$ cat config.mk
export PLATFORM = ihp-sg13g2
export DESIGN_NAME = reg_lock_port_agent
export DESIGN_NICKNAME = d
export VERILOG_FILES = /design/src/rtl/reg_lock_port_agent.sv
export SDC_FILE = /design/constraint.sdc
export NUM_CORES = 1
export LEC_CHECK = 0
export BUFFER_PORTS_ARGS = -buffer_cell sg13g2_buf_2
export CAP_MARGIN = 20
export CORE_MARGIN = 24
export CORE_UTILIZATION = 50
export CTS_CLUSTER_DIAMETER = 150
export CTS_CLUSTER_SIZE = 7
export DETAILED_ROUTE_END_ITERATION = 6
export GPL_TIMING_DRIVEN = 0
export PLACE_DENSITY_LB_ADDON = 0.3
export SLEW_MARGIN = 20
export SYNTH_ARGS = -nofsm -noshare
export SYNTH_HDL_FRONTEND = slang
export SYNTH_SLANG_ARGS = --single-unit
$ cat constraint.sdc
create_clock -name clk -period 3.8 [get_ports clk]
set_input_delay 1.14 -clock clk [delete_from_list [all_inputs] [get_ports clk]]
set_output_delay 1.14 -clock clk [all_outputs]
set_load 0.05 [all_outputs]
$ cat src/rtl/reg_lock_port_agent.sv
// reg_lock_port_agent
//   Client-side FSM for one port of the locked physical register. It takes a
//   single read or write operation from the issue stage and runs it through
//   the lock protocol: request, wait for grant, sample or commit, release.
//
// Ports
//   clk, rst_n            clock, asynchronous active-low reset
//   op_valid/op_ready     operation handshake (op_ready high only in IDLE)
//   op_write, op_issue_id operation type (1 = write) and issue id
//   abort                 flush the operation in flight
//   wr_valid/wr_ready     write-data handshake, wr_data is the commit value
//   rd_valid, rd_data     one-cycle read-return pulse and captured value
//   timeout_err           one-cycle pulse when acquisition times out
//   busy                  agent is not idle
//   stall_cnt             saturating count of ungranted acquire cycles
//   req_read, req_write, req_issue_id, release_lock, write_commit, wdata
//                         lock-port request side (combinational)
//   grant, rdata          lock-port grant and register contents (combinational)
module reg_lock_port_agent #(
  parameter int unsigned ID_WIDTH  = 4,
  parameter int unsigned TIMEOUT   = 64,
  parameter int unsigned CNT_WIDTH = 16
) (
  input  logic                 clk,
  input  logic                 rst_n,
  input  logic                 op_valid,
  output logic                 op_ready,
  input  logic                 op_write,
  input  logic [ID_WIDTH-1:0]  op_issue_id,
  input  logic                 abort,
  input  logic                 wr_valid,
  output logic                 wr_ready,
  input  logic [31:0]          wr_data,
  output logic                 rd_valid,
  output logic [31:0]          rd_data,
  output logic                 timeout_err,
  output logic                 busy,
  output logic [CNT_WIDTH-1:0] stall_cnt,
  output logic                 req_read,
  output logic                 req_write,
  output logic [ID_WIDTH-1:0]  req_issue_id,
  output logic                 release_lock,
  output logic                 write_commit,
  output logic [31:0]          wdata,
  input  logic                 grant,
  input  logic [31:0]          rdata
);

  localparam int unsigned WAIT_W = (TIMEOUT > 2) ? $clog2(TIMEOUT) : 1;
  localparam logic [WAIT_W-1:0] WAIT_LAST = (TIMEOUT == 0) ? '0 : WAIT_W'(TIMEOUT - 1);

  typedef enum logic [1:0] {
    S_IDLE,
    S_ACQUIRE,
    S_HOLD_W,
    S_RELEASE
  } state_e;

  state_e                 state_q, state_d;
  logic                   wr_flag_q, wr_flag_d;
  logic [ID_WIDTH-1:0]    id_q, id_d;
  logic [WAIT_W-1:0]      wait_q, wait_d;
  logic [31:0]            rd_data_q, rd_data_d;
  logic                   rd_valid_q, rd_valid_d;
  logic                   timeout_err_q, timeout_err_d;
  logic [CNT_WIDTH-1:0]   stall_q, stall_d;
  logic                   timeout_hit;

  // Last permitted ungranted acquire cycle; a zero TIMEOUT never fires.
  assign timeout_hit = (TIMEOUT != 0) && (wait_q == WAIT_LAST);

  always_ff @(posedge clk or negedge rst_n) begin
    if (!rst_n) begin
      state_q       <= S_IDLE;
      wr_flag_q     <= 1'b0;
      id_q          <= '0;
      wait_q        <= '0;
      rd_data_q     <= '0;
      rd_valid_q    <= 1'b0;
      timeout_err_q <= 1'b0;
      stall_q       <= '0;
    end else begin
      state_q       <= state_d;
      wr_flag_q     <= wr_flag_d;
      id_q          <= id_d;
      wait_q        <= wait_d;
      rd_data_q     <= rd_data_d;
      rd_valid_q    <= rd_valid_d;
      timeout_err_q <= timeout_err_d;
      stall_q       <= stall_d;
    end
  end

  always_comb begin
    state_d       = state_q;
    wr_flag_d     = wr_flag_q;
    id_d          = id_q;
    wait_d        = wait_q;
    rd_data_d     = rd_data_q;
    rd_valid_d    = 1'b0;
    timeout_err_d = 1'b0;
    stall_d       = stall_q;

    op_ready      = 1'b0;
    wr_ready      = 1'b0;
    req_read      = 1'b0;
    req_write     = 1'b0;
    release_lock  = 1'b0;
    write_commit  = 1'b0;

    unique case (state_q)
      S_IDLE: begin
        op_ready = 1'b1;
        if (op_valid) begin
          wr_flag_d = op_write;
          id_d      = op_issue_id;
          wait_d    = '0;
          state_d   = S_ACQUIRE;
        end
      end

      S_ACQUIRE: begin
        req_read  = !wr_flag_q;
        req_write = wr_flag_q;
        if (grant) begin
          // Grant beats a same-cycle abort; an aborted write skips the commit.
          if (!wr_flag_q) begin
            rd_data_d  = rdata;
            rd_valid_d = 1'b1;
            state_d    = S_RELEASE;
          end else begin
            state_d = abort ? S_RELEASE : S_HOLD_W;
          end
        end else begin
          wait_d  = wait_q + 1'b1;
          stall_d = (stall_q == '1) ? stall_q : stall_q + 1'b1;
          // Nothing is held without a grant, so neither exit releases.
          if (abort) begin
            state_d = S_IDLE;
          end else if (timeout_hit) begin
            timeout_err_d = 1'b1;
            state_d       = S_IDLE;
          end
        end
      end

      S_HOLD_W: begin
        req_write = 1'b1;
        wr_ready  = grant;
        if (abort) begin
          state_d = S_RELEASE;
        end else if (wr_valid && grant) begin
          write_commit = 1'b1;
          state_d      = S_RELEASE;
        end
      end

      S_RELEASE: begin
        release_lock = 1'b1;
        state_d      = S_IDLE;
      end

      default: state_d = S_IDLE;
    endcase
  end

  assign busy         = (state_q != S_IDLE);
  assign req_issue_id = (req_read || req_write) ? id_q : '0;
  assign wdata        = write_commit ? wr_data : '0;
  assign rd_valid     = rd_valid_q;
  assign rd_data      = rd_data_q;
  assign timeout_err  = timeout_err_q;
  assign stall_cnt    = stall_q;

endmodule

Yosys cells after proc, flatten, opt, wreduce, memory -nomap -nowiden:

Index checks and enable logic that the tools add are counted.

* bits in registers: 63

* reductions and logical operators: 11
* muxes and demuxes: 29
* bitwise operators: 3
* eq/ne operators: 9
* add/sub/neg operators: 2

Operators by type and width (number)
* $mux 32: 1
* $add 16x1->16 const B: 1
* $eq 16x16->1 const B: 1
* $mux 1: 16
* $mux 2: 6
* $mux 6: 2
* $pmux 6 s2: 1
* $reduce_and 3->1: 4
* $pmux 2 s4: 1
* $add 6x1->6 const B: 1
* $eq 6x6->1 const B: 1
* $eq 2x2->1 const B: 2
* $mux 4: 1
* $ne 2x2->1 const B: 2
* $ne 4x4->1 const B: 1
* $reduce_bool 2->1: 2
* $ne 3x3->1 const B: 1
* $not 1->1: 3
* $eq 2x1->1 const B: 1
* $logic_not 2->1: 1
* $pmux 1 s2: 1
* $reduce_and 2->1: 1
* $logic_and 1x1->1: 1
* $logic_not 1->1: 1
* $logic_or 1x1->1: 1

Logic depth before layout (Yosys ltp):

Gate-level depths: netlist (run 1).

* word-level depth: 5
* gate-level depth with buffers: 6
* mapped depth without buffers: 4

Worst setup path before layout (run 1):

OpenSTA, ideal clock, no wires.

* path type: input port to output port
* from: in grant
* to: out wdata[22]
* required time: 2660 ps
* data arrival time: 2305 ps
* stages on the path: 6
* path slack: 355 ps
* path buffers: 3
* path through: buf_2 -> and2_1 -> and3_1 -> buf_1 -> buf_1 -> and2_1

* longest elaborated chain between the ends: 5

RTL lines
* start: declaration: line 45 `input logic grant,`
* $logic_and 1x1->1: line 152 `end else if (wr_valid && grant) begin`
* $mux 1: line 152
* $mux 1: line 150 `if (abort) begin`
* $mux 1: line 111 `unique case (state_q)`
* named net write_commit: line 43 `output logic write_commit,`
* $mux 32: line 169 `assign wdata = write_commit ? wr_data : '0;`
* end: declaration: line 44 `output logic [31:0] wdata,`

The timed path passes the listed nets, and every way through them passes these cells.

Final worst setup path (run 1):

* from: in grant
* to: out wdata[17]

* longest elaborated chain between the ends: 5

RTL lines (line)
* $logic_and 1x1->1: 152
* $mux 1: 152
* $mux 1: 150
* $mux 1: 111
* $mux 32: 169

No other way between the ends.

==> results of run 1 <==
[area by class of cell]
cell class                      instances  share of cell area (%)
Buffer                                  9                   1.020
Clock buffer                           17                   5.374
Clock inverter                          1                 0.07465
Inverter                                5                  0.3732
Multi-Input combinational cell        176                   28.29
Sequential cell                        63                   42.32
Timing Repair Buffer                  185                   22.54
[how the worst min path moves through the flow]
stage,startpoint,to,slack [ns],cells past startpoint
finish,stall_cnt[13],stall_cnt[13],0.30,1
global route,stall_cnt[10],stall_cnt[10],0.32,1
CTS,stall_cnt[10],stall_cnt[10],0.30,1
detailed placement,stall_cnt[10],stall_cnt[10],0.29,1
global placement,stall_cnt[10],stall_cnt[10],0.28,1
floorplan,wait_q[2],wait_q[2],0.28,1
[flip-flops by register name (all words and copies together) (netlist names)]
name / flops
state_q: 2
id_q: 4
stall_cnt: 16
timeout_err: 1
rd_valid: 1
rd_data: 32
wait_q: 6
wr_flag_q: 1
[synth_stat cells, types with 3 or more instances]
cell type and count:
a21o_1 6, xnor2_1 3, nand2_1 8, nor2_1 13, o21ai_1 7, nand4_1 5
a21oi_1 13, buf_2 5, inv_1 5, mux2_1 40, xor2_1 3, and2_1 42
nand2b_1 5, and4_1 4, nand3_1 6, nand3b_1 3, dfrbpq_1 63, buf_1 4
nor4_1 6
[power by group through the flow]
stage	Clock, uW	Combinational (uW)	Sequential (uW)
after floorplan	0	379	1670
after global placement	0	1010	1350
after global routing	529	1090	1370
after detailed placement	0	1040	1360
final	493	1030	1350
after CTS	498	1050	1350
[worst max-delay path: stages]
cell and delay, ns:
buf_2 0.07, buf_1 0.16, and2_1 0.13, and3_1 0.12, buf_1 0.11, buf_1 0.11, buf_1 0.15, and2_1 0.12
buf_2 0.15
[logic make-up (layout without fill, tap and decap cells)]
logic type      count (synthesis)  in the layout
xor+xnor                        6              6
simple gates                  102            102
compound gates                 28             28
buf+inv                        14            217
mux                            40             40
flops                          63             63
[per-layer routing]
metal   vias to the layer above  wire, um  GRT usage, %
Metal3                       29      6553         13.65
Metal2                     1130      7330         20.47
Metal4                        0       203             0
Metal5                        -         0             0
Metal1                     1341         -             -
[per-stage QoR]
step	cells	hold slack (ns)	area (um2)
finish	456	0.3004	7292
global route	456	0.3191	7292
CTS	456	0.3037	7292
detailed placement	438	0.2892	6895
global placement	419	0.2821	6757
floorplan	253	0.2829	5251
==> metrics.txt, run 1 <==
fillcell total=460; DRT antenna net count=0; Mapped Cells=253; Crit Reg-Reg Endpoint=rd_data[9]; syn avg cell area=20.75 um2; Hold-fix buffers, CTS=0; pwr dens=394.7 nW/um2; post-CTS setup buffers=0; TritonCTS buffer count=17; multi-input logic area=2063 um2; Comb power frac=35.9%; Mapped Area=5251 um2; Vias/cell=5.482; max-cap violation count=0; crit path DAT=2.27 ns; max-fanout violation count=1; period utilization=89.77%; status=finished with violations; core footprint=10050 um2; Final Max Slew Viols=0; Reg area=3086 um2; Nets=532; CTS resizes=0; power consumption=2878 uW; Synth cell types=27; worst reg2reg setup slack=2.20 ns; initial core utilization=52.26%; Vias=2500; clock tree buffer depth=2; largest family of logic cells by synthesized area=simple AND/OR/NAND/NOR gates; most frequent cells in the layout=buf_2, dfrbpq_1, and2_1, mux2_1, buf_1; worst setup margin=0.3886 ns; Yosys reg bits=63; post-layout util=72.57%; crit path kind=input pin to output port; CTS tree=done; crit path from=grant; final WL=14090 um; post-synth top area share=58.78%; Sink Count=63; row count=26; Critical R2R Launch=state_q[1]; CP required=2.66 ns; wire length per cell=30.89 um; post-synthesis sequential area ratio=58.78%; Hold Violations, Final=0; minimum clock period after layout=3.411 ns; Pleak=0.2260 uW; Yosys Warn Count=1; # setup viols final=0; CP max FO=8; CP endpoint kind=output port; Clk pin slew, worst setup/hold paths=0.03 ns; chip width=150.5 um; Mapped Nets=328; Simple-Gate Fraction of Synth Area=18.49%; Critical Path End=wdata[17]; vias in the first global route=2721; Tot GR Track Use=8.339%; number of port buffers=166; mux cell area share after synthesis=13.82%; predominant post-synthesis flop cell=dfrbpq_1; Compound-Gate Fraction of Synth Area=5.320%; grt ovf=0; XOR/XNOR share of the synthesized area=1.659%; final antenna diode count=0; DRT Pass-1 Iters=4; Worst setup SP type=input pin; Iteration-0 DRC Markers=131; CTS H-tree lvls=4; Remaining DRCs=0; Max Clock Skew=0.002813 ns; clock root buffer=buf_4; Max-slew headroom=86.55%; Die ar.=22640 um2; global-route wire length before repair=20090 um; setup TNS=0 ns; peak supply drop=4.533 mV; Yosys top cell by area=dfrbpq_1; hold crit path type=flop to flop; Psw=959.8 uW; switch share=33.34%; internal cell power=1918 uW; Final GP Congestion=0.6186; largest net degree at the start of global routing=17; pre-CTS WS=0.3943 ns; DPL Wire Length=11760 um; Clk Latency, worst-skew pair=0.33 ns; P&R area growth vs syn=38.87%; Slew @ Worst Pin=0.3371 ns; reg2reg path depth=7; Flop pwr share=47.0%; initial antenna violation count=0; layout cell share with drive strength beyond 1=41.89%; Die Y-Extent=150.5 um; # IOs=168; f_max=293.1 MHz; failing checks=fanout limit; clock share of power=17.1%; commonest non-fill, non-tap cell in the layout=buf_2; Tap Count=0; Synth area leaders=dfrbpq_1, mux2_1, and2_1; RSZ-0062 raised after global routing=no
Note: power is estimated with default switching activity, not from simulation.
==> run 2: changes to the inputs <==
- CORE_UTILIZATION: 50 -> 42
- clock period: 3.8 -> 3 ns (I/O delays scaled with it)
==> run 2 against run 1 <==
Compared with the run above: worst hold slack lost 0.014 ns; critical path depth is the same; final area grew 0.20%; non-clock buffer count grew 1; sequential power grew 27%; clock power grew 28%; via count grew 1.4%; flip-flop and latch count is the same; the run still ends with fanout limit unresolved; first-iteration DRC count grew 15%; largest power group unchanged; power grew 27%; wire length grew 0.62%; worst setup slack lost 0.23 ns.
==> metrics.txt, run 2 (synthesis results as in run 1) <==
Final GP Congestion=0.6211; period utilization=94.66%; placed cells=439; setup TNS=0 ns; post-CTS setup buffers=0; reg2reg path depth=7; Tap Count=0; Clk pin slew, worst setup/hold paths=0.03 ns; Die Y-Extent=159.8 um; RSZ-0062 raised after global routing=no; Vias=2536; number of flip-flops in the largest register=32; Tot GR Track Use=7.442%; internal cell power=2430 uW; switch share=33.42%; clock tree buffer depth=2; minimum clock period after layout=2.840 ns; worst reg2reg setup slack=1.37 ns; Crit Reg-Reg Endpoint=rd_data[17]; Worst Min Path Start=stall_cnt[10]; Vias/cell=5.549; Hold EP=stall_cnt[10]; wire length per cell=31.02 um; final antenna diode count=0; Slew @ Worst Pin=0.3238 ns; fillcell total=608; max-fanout violation count=1; final WL=14170 um; # setup viols final=0; clock share of power=17.3%; crit path kind=input pin to output port; largest net degree at the start of global routing=17; # IOs=168; chip width=159.8 um; Nets=533; Sink Count=63; Final Max Slew Viols=0; failing checks=fanout limit; DRT antenna net count=0; Worst setup SP type=input pin; Clk Latency, worst-skew pair=0.33 ns; DPL Wire Length=11780 um; CP required=2.10 ns; Psw=1220 uW; initial antenna violation count=0; peak supply drop=6.007 mV; vias in the first global route=2699; Max Clock Skew=0.005036 ns; CP max FO=8; Remaining DRCs=0; max-cap violation count=0; CTS H-tree lvls=4; f_max=352.2 MHz; global-route wire length before repair=20610 um; Critical R2R Launch=state_q[1]; hold crit path type=flop to flop; non-filler cells, final=457; Max-slew headroom=87.09%; Worst Hold Depth=1; Flop pwr share=47.0%; clock root buffer=buf_4; pwr dens=499.7 nW/um2; most frequent cells in the layout=buf_2, dfrbpq_1, and2_1, mux2_1, buf_1; row count=28; Post-Layout Inst Area=7307 um2; core footprint=11790 um2; TritonCTS buffer count=17; Comb power frac=35.7%; Hold Violations, Final=0; grt ovf=0; Pleak=0.3320 uW; number of port buffers=166; Cell Area, Placed=6902 um2; crit path DAT=1.94 ns; Iteration-0 DRC Markers=151; commonest non-fill, non-tap cell in the layout=buf_2; CTS tree=done; post-layout util=61.99%; CP endpoint kind=output port; P&R area growth vs syn=39.15%; layout cell share with drive strength beyond 1=42.67%; worst hold slack=0.2867 ns; status=finished with violations; DRT Pass-1 Iters=4; initial core utilization=44.55%; Die ar.=25540 um2
[run 2: cell types whose count changed in the layout (fill, tap and decap cells not counted), sizes merged]
cell	previous run	this run
buf	211	212
[run 2: metal layers]
layer / global-route usage, % / vias to the layer above / part of all wire, % / wire length [um]
Metal2: 20.24 / 1169 / 58 / 8281
Metal5: 0 / - / 0 / 0
Metal1: - / 1344 / - / -
Metal4: 0 / 0 / 0.87 / 124
Metal3: 10.63 / 23 / 41 / 5768
[run 2: how the worst max path moves through the flow]
stage | startpoint | end | depth (start not counted)
global route | grant | wdata[13] | 9
global placement | grant | wdata[20] | 7
floorplan | grant | wdata[22] | 6
finish | grant | wdata[13] | 9
CTS | grant | wdata[13] | 9
detailed placement | grant | wdata[13] | 9
[run 2: power by group through the flow]
stage | Clock, uW | Sequential (uW) | Combinational [uW]
floorplan | 0 | 2110 | 480
global placement | 0 | 1710 | 1280
detailed placement | 0 | 1720 | 1310
CTS | 644 | 1720 | 1310
global route | 682 | 1750 | 1370
finish | 632 | 1720 | 1300
[run 2: what timing repair did]
action / in CTS / in global routing
setup endpoints to repair: 0 / 23
gates resized for setup: 0 / 4
hold buffers: 0 / 0
[run 2: per-stage QoR]
step | worst slack, ns | total power (uW)
global route | 0.04605 | 3800
CTS | 0.05827 | 3676
finish | 0.1603 | 3651
global placement | 0.2797 | 2996
detailed placement | 0.07358 | 3033
floorplan | 0.03498 | 2594
[run 2: critical path, stage by stage]
cell    delay [ns]
buf_2         0.07
buf_2         0.12
and2_1        0.11
and3_1        0.12
buf_1         0.13
buf_1         0.12
buf_2         0.12
and2_1        0.10
buf_2         0.15
[run 2: layout make-up]
cell class,count,area (um2),share of cell area (%)
Timing Repair Buffer,186,1658,22.70
Multi-Input combinational cell,176,2063,28.23
Buffer,9,74.39,1.018
Inverter,5,27.22,0.3725
Clock buffer,17,391.9,5.364
Sequential cell,63,3086,42.24
Clock inverter,1,5.443,0.07450
